$ cat config.mk
export PLATFORM = ihp-sg13g2
export DESIGN_NAME = count8_ctrl
export DESIGN_NICKNAME = d
export VERILOG_FILES = /design/src/rtl/count8_ctrl.sv
export SDC_FILE = /design/constraint.sdc
export NUM_CORES = 1
export LEC_CHECK = 0
export BUFFER_PORTS_ARGS = -buffer_cell sg13g2_buf_2
export CORE_MARGIN = 22
export CORE_UTILIZATION = 36
export CTS_BUF_LIST = sg13g2_buf_16
export DETAILED_ROUTE_END_ITERATION = 16
export GPL_TIMING_DRIVEN = 0
export PLACE_DENSITY_LB_ADDON = 0.3
export REMOVE_ABC_BUFFERS = 1
export SLEW_MARGIN = 30
export SYNTH_ARGS = -nofsm -noshare
export SYNTH_HDL_FRONTEND = slang
export SYNTH_SLANG_ARGS = --single-unit
$ cat constraint.sdc
create_clock -name Clk -period 1.3 [get_ports Clk]
set_clock_uncertainty 0.05 [all_clocks]
set_input_delay 0.195 -clock Clk [delete_from_list [all_inputs] [get_ports Clk]]
set_output_delay 0.195 -clock Clk [all_outputs]
set_load 0.03 [all_outputs]
$ cat src/rtl/count8_ctrl.sv
// Sequencing controller that turns an external 8-bit loadable up-counter into
// a one-shot / periodic interval timer with terminal-count pulse and pulse count.
module count8_ctrl #(
    parameter int WIDTH = 8
) (
    input  logic             Clk,
    input  logic             Res,
    input  logic             start,
    input  logic             stop,
    input  logic             pause,
    input  logic             periodic,
    input  logic [WIDTH-1:0] period,
    input  logic [WIDTH-1:0] cnt_val,
    output logic             cnt_en,
    output logic             cnt_load,
    output logic [WIDTH-1:0] cnt_load_val,
    output logic             busy,
    output logic             done,
    output logic             tc,
    output logic [WIDTH-1:0] tc_count
);

    typedef enum logic [1:0] {
        IDLE = 2'd0,
        LOAD = 2'd1,
        RUN  = 2'd2,
        DONE = 2'd3
    } state_e;

    state_e           state_q, state_d;
    logic [WIDTH-1:0] period_q, period_d;
    logic             mode_q, mode_d;
    logic [WIDTH-1:0] tcCount_q, tcCount_d;

    logic match;
    logic quiet;
    logic tcFire;

    // stop and start both own the cycle they appear in, so normal RUN activity is muted
    assign match  = (cnt_val == period_q);
    assign quiet  = stop | start;
    assign tcFire = (state_q == RUN) && !quiet && !pause && match;

    always_ff @(posedge Clk) begin
        if (Res) begin
            state_q   <= IDLE;
            period_q  <= '0;
            mode_q    <= 1'b0;
            tcCount_q <= '0;
        end else begin
            state_q   <= state_d;
            period_q  <= period_d;
            mode_q    <= mode_d;
            tcCount_q <= tcCount_d;
        end
    end

    always_comb begin
        state_d   = state_q;
        period_d  = period_q;
        mode_d    = mode_q;
        tcCount_d = tcCount_q;
        if (stop) begin
            state_d = IDLE;
        end else if (start) begin
            period_d  = period;
            mode_d    = periodic;
            tcCount_d = '0;
            state_d   = LOAD;
        end else begin
            case (state_q)
                IDLE: state_d = IDLE;
                LOAD: state_d = RUN;
                RUN: begin
                    if (tcFire) begin
                        tcCount_d = tcCount_q + WIDTH'(1);
                        if (!mode_q) begin
                            state_d = DONE;
                        end
                    end
                end
                DONE: state_d = DONE;
                default: state_d = IDLE;
            endcase
        end
    end

    // A periodic match reloads instead of counting, so enable and load stay exclusive
    always_comb begin
        cnt_en       = 1'b0;
        cnt_load     = 1'b0;
        cnt_load_val = '0;
        tc           = 1'b0;
        busy         = (state_q == LOAD) || (state_q == RUN);
        done         = (state_q == DONE);
        tc_count     = tcCount_q;
        if (!quiet) begin
            case (state_q)
                LOAD: cnt_load = 1'b1;
                RUN: begin
                    if (!pause) begin
                        if (match) begin
                            tc       = 1'b1;
                            cnt_load = mode_q;
                        end else begin
                            cnt_en = 1'b1;
                        end
                    end
                end
                default: begin
                    cnt_en   = 1'b0;
                    cnt_load = 1'b0;
                end
            endcase
        end
    end

endmodule
; ---- Word level (Yosys, flattened, before mapping)
; Index checks and enable logic that the tools add are counted.
[word_totals]
out_inout_bits = 21
elab_cells = 50
regBits = 19
input_bits = 22
[op_classes]
eq_ne = 8
muxes = 19
bitwise = 2
addsub = 1
reduce_logical = 15
[op_table]
columns = op, n
row1 = $mux W8, 3
row2 = $mux W1, 12
row3 = $add A8 B1 Y8 const B, 1
row4 = $eq A8 B8 Y1, 1
row5 = $pmux W2 S4, 1
row6 = $ne A3 B3 Y1 const B, 2
row7 = $reduce_and A2 Y1, 3
row8 = $eq A2 B2 Y1 const B, 2
row9 = $mux W2, 2
row10 = $ne A2 B2 Y1 const B, 2
row11 = $reduce_bool A2 Y1, 2
row12 = $logic_and A1 B1 Y1, 3
row13 = $reduce_and A3 Y1, 1
row14 = $reduce_or A3 Y1, 1
row15 = $eq A2 B1 Y1 const B, 1
row16 = $logic_not A1 Y1, 2
row17 = $logic_not A2 Y1, 1
row18 = $pmux W1 S2, 1
row19 = $reduce_or A2 Y1, 1
row20 = $logic_or A1 B1 Y1, 1
row21 = $not A1 Y1, 1
row22 = $or A1 B1 Y1, 1

; ---- Longest topological paths before layout
; Gate-level depths: netlist of the first run.
[logic_depth]
ltp_word = 8
ltp_mapped = 6

; ---- Worst setup path before layout of the first run
; No wires, ideal clock.
[synth_timing]
path_type = input to output
from = input port cnt_val[6]
to = output port cnt_load
arrival_ns = 1.075
required_time_ns = 1.055
path_stages = 6
path_slack_ns = -0.020
cell_sequence = xor2_1 nor4_2 and2_1 buf_8 a22oi_1 nor3_1
[synth_via]
elab_chain_len = 5
[synth_rtl]
columns = item, line
row1 = "start, declared", 13  ; input logic [WIDTH-1:0] cnt_val,
row2 = $eq A8 B8 Y1, 40  ; assign match = (cnt_val == period_q);
row3 = $mux W1, 102  ; if (match) begin
row4 = $mux W1, 101  ; if (!pause) begin
row5 = $pmux W1 S2, 98  ; case (state_q)
row6 = $mux W1, 97  ; if (!quiet) begin
row7 = "end, declared", 15  ; output logic cnt_load,
; Every way passes these cells.

; ---- Worst setup path in the final report of the first run
[layout_timing]
from = register period_q[7]
to = output port cnt_load
[layout_via]
elab_chain_len = 5
[layout_rtl]
columns = item, line
row1 = "start, declared", 31  ; logic [WIDTH-1:0] period_q, period_d;
row2 = "start signal, assigned", 52  ; period_q <= period_d;
row3 = $eq A8 B8 Y1, 40
row4 = $mux W1, 102
row5 = $mux W1, 101
row6 = $pmux W1 S2, 98
row7 = $mux W1, 97
; Every way passes these cells.

==> summary.txt, run 1 <==
Run status
  – Status: finished with violations
  – Violated checks: negative setup slack

Die
  – I/O pins: between 40 and 50
  – Core Rows: 20
  – Die span in x: 120.9 um
  – Initial core utilization: 0.3686
  – Core ar.: 0.005770 mm2
  – Die area: 0.01461 mm2
  – N_taps: 0
  – Die Ht: 120.9 um

Power and ir drop
  – Leak pwr: about 190 nW
  – Switch share: 0.1583
  – Sequential power share: 0.485
  – Internal: 0.001415 W
  – Combinational Power Share: 0.066
  – Pwr per Cell Area: roughly 560 mW/mm2
  – Psw: approximately 0.00027 W
  – Max rail drop VDD: slightly below 0.007 V
  – Clk pwr share: 0.449

CTS
  – # H-tree levels: 2
  – Hold-fix buffers, CTS: 0
  – Clock Sinks: 19
  – Clock Pin Slew Worst Setup and Hold Paths: 0.02 ns
  – Worst skew pair latency: 0.13 ns
  – CTS tree: done
  – Root Driver: buf_16
  – Clock Path Buffers: 2
  – CTS Buf Count: 5

Placed design
  – Post-Place Worst Slack: -0.09175 ns
  – Post-DP HPWL: roughly 3.5 mm
  – # port buffers: 34
  – Routability cong.: 0.5182
  – Dpl cell area: around 0.0026 mm2

Yosys
  – Commonest cells post-synth: nand2_1 (25), dfrbpq_1 (19), buf_1 (13)
  – Sequential cell area fraction in the yosys report: 0.4377
  – Yosys warnings: 1
  – Post-synthesis register bit count: 19
  – Count leader, synth: nand2_1
  – Main area contributors after synthesis: dfrbpq_1 (44%), nand2_1 (8.5%), xor2_1 (6.1%), buf_1 (4.4%), a21oi_1 (4.3%)
  – Syn Inst Count: 140
  – Post-Syn Area per Cell: 15.19 um2
  – Post-synth top area share: 0.4377
  – Most common flop cell mapped by yosys: dfrbpq_1
  – Yosys top cell by area: dfrbpq_1
  – Yosys cell types: 27
  – Post-Syn Area: around 0.0021 mm2

Setup path
  – Worst-path maximum fanout: 2
  – CP cell instances: xor2_1, nor4_2, and2_2, a22oi_1, nor3_2, buf_8
  – Slowest CP cell: nor4_2
  – Crit Path Category: flop to output port
  – Max incr delay on CP: approximately 0.19 ns
  – Crit path DAT: between 1 and 1.5 ns
  – CP top delay family: simple AND/OR/NAND/NOR gates
  – Buffers and inverters on the worst path: 1
  – CP required: between 1 and 1.5 ns
  – Setup crit start kind: flop
  – Setup crit end kind: output port

Routing
  – Via density: between 5 and 6
  – Drt wl/cell: roughly 22 um
  – DRT iter0 DRCs: 80
  – Via count of the routed design: 1,163
  – Total Routed Length: approximately 4.8 mm
  – Wire length on Metal3: ~2.2 mm
  – Metal4 WL: between 150 and 200 um
  – Length of the first detailed-routing pass in iterations: 4
  – Drt drc: 0
  – Metal2 wire length: 2.507 mm
  – Remaining antenna violation count: 0

GRT
  – Initial antenna violation count: 0
  – Gr ovfl total: 0
  – First-pass GRT wire length: between 7 and 8 mm
  – Pin count of the biggest net entering global routing: 9
  – Number of global-route vias before repair: 1,165
  – Total GRT Usage: 0.04717

Timing
  – Tcrit/Tclk final: 1.009
  – Worst-margin pin slew: 0.1791 ns
  – Final Hold Viols: 0
  – Worst setup margin: -0.01107 ns
  – Worst hold slack: about 0.18 ns
  – Pins over their fanout limit: 0
  – Fmax achieved: between 0.7 and 0.8 GHz
  – Final Setup Violations: 1
  – Slew Viols, Final: 0
  – Post-layout min period: approximately 1.3 ns
  – Slew headroom: 0.9286
  – RSZ-0062 raised after global routing: true

Cells and area
  – Fin util: 0.5192
  – Synth-to-Final Area Change: 40.87%
  – Fraction of layout cells with a size suffix above 1: 0.2685
  – Fin area: ~0.003 mm2
  – Layout Nets: about 240
  – Diode count: 0

Worst hold path
  – Worst min path class: input pin to flop

Flow run
  – Max-cap violations: 0
## per-layer routing
layer,global-route usage,part of all wire,vias up
Metal5,0,0,-
Metal4,0.001005,0.039,0
Metal3,0.07330,0.44,38
Metal2,0.1206,0.52,508
Metal1,-,-,617
## registers in the layout (all words and copies together), names as in the netlist
signal and count:
tc_count 8, state_q 2, period_q 8, mode_q 1
## repair_timing
action | 4_1_cts | 5_1_grt
pin swaps | 10 | 11
hold endpoints to repair | 0 | 0
setup buffers | 12 | 8
setup endpoints to repair | 3 | 10
resized for setup | 5 | 12
## power groups by stage
stage / combinational, W / sequential (W) / clock, W
6_report: 0.000110 / 0.000816 / 0.000755
4_1_cts: 0.000105 / 0.000816 / 0.000768
3_3_place_gp: 0.0000932 / 0.000820 / 0
5_1_grt: 0.000123 / 0.000817 / 0.000787
3_5_place_dp: 0.000100 / 0.000821 / 0
2_1_floorplan: 0.0000559 / 0.000820 / 0
## worst paths after layout
kind	from	cells past startpoint	to	slack, ns
setup / recovery	period_q[7]	6	cnt_load	-0.01
hold / removal	period[6]	3	period_q[6]	0.18
setup reg to reg	period_q[7]	8	tc_count[1]	0.02
hold reg to reg	mode_q	2	mode_q	0.25
## tightest hold or removal path, cell delays in order
cell and delay [ns]:
buf_2 0.06, nand2_1 0.03, a21oi_1 0.05
## placed cells by master, fill, tap and decap left out, types with 6 or more instances in the layout
master / synthesis / final
tiehi: 1 / 19
a21oi_1: 10 / 10
tielo: 1 / 8
xor2_1: 9 / 9
buf_1: 13 / 16
nand2_1: 25 / 24
dfrbpq_1: 19 / 16
nor2_1: 6 / 6
buf_2: 0 / 39
o21ai_1: 8 / 8
## through the flow
stage	setup TNS, ns	total power [W]	std cells
detailed placement	-0.1557	0.0009208	193
CTS	-0.01241	0.001689	210
finish	-0.01107	0.001682	216
floorplan	-0.01777	0.0008754	151
global route	-0.1778	0.001727	216
global placement	-0.1581	0.0009135	185
## kinds of logic after synthesis
| group | after synthesis | synth area share |
|---|---|---|
| AND/OR/NAND/NOR | 69 | 0.3157 |
| XOR/XNOR | 11 | 0.07509 |
| multiplexers | 2 | 0.01707 |
| AO/OA/AOI/OAI | 19 | 0.08189 |
| flip-flops | 19 | 0.4377 |
| buffers and inverters | 18 | 0.06570 |
| other | 2 | 0.006826 |
## area by class of cell
class | count | area [um2]
clock inverters | 1 | 5.443
repair buffers | 59 | 555.2
fillers | 347 | 2774
inverters | 4 | 21.77
multi-input cells | 101 | 1054
tie cells | 27 | 196.0
clock buffers | 5 | 226.8
flip-flops and latches | 19 | 936.2
(Power assumes the default switching activity.)
==> inputs of run 2 (changes only) <==
Settings changed: CELL_PAD_IN_SITES_DETAIL_PLACEMENT from default to 0, CELL_PAD_IN_SITES_GLOBAL_PLACEMENT from default to 1.
==> summary.txt, run 2 (same netlist as run 1, synthesis figures left out) <==
Timing
  – Worst-margin pin slew: 0.1954 ns (was 0.1791 ns)
  – Final Setup Violations: 0 (was 1)
  – Final Hold Viols: 0 (unchanged)
  – Worst hold slack: 0.1817 ns (was 0.1822 ns)
  – Fmax achieved: 0.7823 GHz (was 0.7627 GHz)
  – Tcrit/Tclk final: 0.9832 (was 1.009)
  – Pins over their fanout limit: 0 (unchanged)
  – Slew Viols, Final: 0 (unchanged)
  – Slew headroom: 0.9221 (was 0.9286)
  – Post-layout min period: 1.278 ns (was 1.311 ns)
  – RSZ-0062 raised after global routing: true (unchanged)

Die
  – Die area: 0.01461 mm2 (unchanged)
  – I/O pins: 43 (unchanged)
  – Die Ht: 120.9 um (unchanged)
  – Initial core utilization: 0.3686 (unchanged)
  – N_taps: 0 (unchanged)
  – Die span in x: 120.9 um (unchanged)
  – Core Rows: 20 (unchanged)
  – Core ar.: 0.005770 mm2 (unchanged)

Routing
  – Total Routed Length: 4.799 mm (was 4.849 mm)
  – Wire length on Metal3: 1.987 mm (was 2.152 mm)
  – DRT iter0 DRCs: 78 (was 80)
  – Remaining antenna violation count: 0 (unchanged)
  – Metal4 WL: 148 um (was 190 um)
  – Via count of the routed design: 1,122 (was 1,163)
  – Length of the first detailed-routing pass in iterations: 4 (unchanged)
  – Drt drc: 0 (unchanged)
  – Drt wl/cell: 22.22 um (was 22.45 um)
  – Metal2 wire length: 2.663 mm (was 2.507 mm)
  – Via density: 5.194 (was 5.384)

CTS
  – CTS tree: done (unchanged)
  – Clock Path Buffers: 2 (unchanged)
  – # H-tree levels: 2 (unchanged)
  – Worst skew pair latency: 0.13 ns (about the same)
  – Root Driver: buf_16 (unchanged)
  – Clock Pin Slew Worst Setup and Hold Paths: 0.02 ns (about the same)
  – CTS Buf Count: 5 (unchanged)
  – Clock Sinks: 19 (unchanged)

Setup path
  – Slowest CP cell: dfrbpq_1 (was nor4_2)
  – Buffers and inverters on the worst path: 1 (unchanged)
  – Setup crit end kind: output port (unchanged)
  – Crit path DAT: 1.03 ns (was 1.07 ns)
  – Crit Path Category: flop to output port (unchanged)
  – CP required: 1.05 ns (about the same)
  – Setup crit start kind: flop (unchanged)
  – CP cell instances: xor2_1, nor4_2, and2_2, a22oi_1, nor3_2, buf_8 (unchanged)
  – CP top delay family: simple AND/OR/NAND/NOR gates (unchanged)
  – Max incr delay on CP: 0.18 ns (was 0.19 ns)
  – Worst-path maximum fanout: 2 (unchanged)

Cells and area
  – Post-route insts no fill: 216 (unchanged)
  – Leading cell type in the layout, fill and taps excluded: buf_2 (unchanged)
  – Commonest non-fill, non-tap cells in the layout: buf_2 (35), nand2_1 (24), buf_1 (21) (was buf_2 (39), nand2_1 (24), tiehi (19))
  – Fraction of layout cells with a size suffix above 1: 0.2546 (was 0.2685)
  – Diode count: 0 (unchanged)
  – Filler cell count: 359 (was 347)
  – Synth-to-Final Area Change: 39.68% (was 40.87%)
  – Layout Nets: 239 (unchanged)

GRT
  – First-pass GRT wire length: 7.120 mm (was 7.264 mm)
  – Initial antenna violation count: 0 (unchanged)
  – Pin count of the biggest net entering global routing: 9 (unchanged)
  – Gr ovfl total: 0 (unchanged)
  – Total GRT Usage: 0.04544 (was 0.04717)
  – Number of global-route vias before repair: 1,093 (was 1,165)

Placed design
  – Routability cong.: 0.5102 (was 0.5182)
  – Cells after DPL: 193 (unchanged)
  – Post-DP HPWL: 3.709 mm (was 3.547 mm)
  – # port buffers: 34 (unchanged)

Run status
  – Status: finished, final reports clean (was finished with violations)

Power and ir drop
  – Pwr per Cell Area: 566.7 mW/mm2 (was 561.4 mW/mm2)
  – Leak pwr: 187.3 nW (was 188.5 nW)
  – Max rail drop VDD: 0.005527 V (was 0.006865 V)

Worst hold path
  – Worst min path class: input pin to flop (unchanged)

Flow run
  – Max-cap violations: 0 (unchanged)
==> run 2: final timing paths <==
path / from / end / slack [ns] / cells after the start
worst min-delay path: period[7] / period_q[7] / 0.18 / 3
worst max-delay path: period_q[0] / cnt_load / 0.02 / 6
worst min register to register: mode_q / mode_q / 0.24 / 2
worst max register to register: period_q[0] / state_q[0] / 0.08 / 7
==> run 2: what timing repair did <==
action                                  in CTS  in global routing
pin swaps                                    8                  6
hold buffers                                 0                  0
setup buffers                                9                  8
resized for setup                            7                  5
endpoints found under the setup margin       4                  7
==> run 2: power breakdown <==
group | switching (W) | internal, W
logic | 0.0000663 | 0.0000422
clock network | 0.000196 | 0.000561
registers | 0.00000586 | 0.000811
==> run 2: cell type report <==
cell class,count,area (um2),share of cell area
sequential,19,938.0,0.3158
clock buffer,5,226.8,0.07636
timing repair buffer,59,522.5,0.1759
tie,27,196.0,0.06597
clock inverter,1,5.443,0.001833
inverter,4,21.77,0.007330
multi-input combinational,101,1060,0.3567
==> run 2: metal layers <==
layer   share of wire  track usage
Metal3           0.41      0.06730
Metal4          0.031            0
Metal5              0            0
Metal2           0.55       0.1216
==> run 2: worst min-delay path, stage by stage <==
cell and delay (ns):
buf_2 0.06, nand2_1 0.03, a21oi_1 0.04
==> run 2: metrics by stage <==
| step | total power, W | utilization | cell area, um2 | TNS [ns] | worst slack, ns |
|---|---|---|---|---|---|
| 5_1_grt | 0.001728 | 0.5148 | 2970 | -0.04927 | -0.02927 |
| 3_5_place_dp | 0.0009215 | 0.4431 | 2556 | -0.2140 | -0.1118 |
| 6_report | 0.001683 | 0.5148 | 2970 | 0 | 0.02180 |
| 3_3_place_gp | 0.0009146 | 0.4330 | 2498 | -0.2092 | -0.1101 |
| 4_1_cts | 0.001688 | 0.4991 | 2879 | -0.03384 | -0.03384 |
| 2_1_floorplan | 0.0008754 | - | 2190 | -0.01777 | -0.01777 |
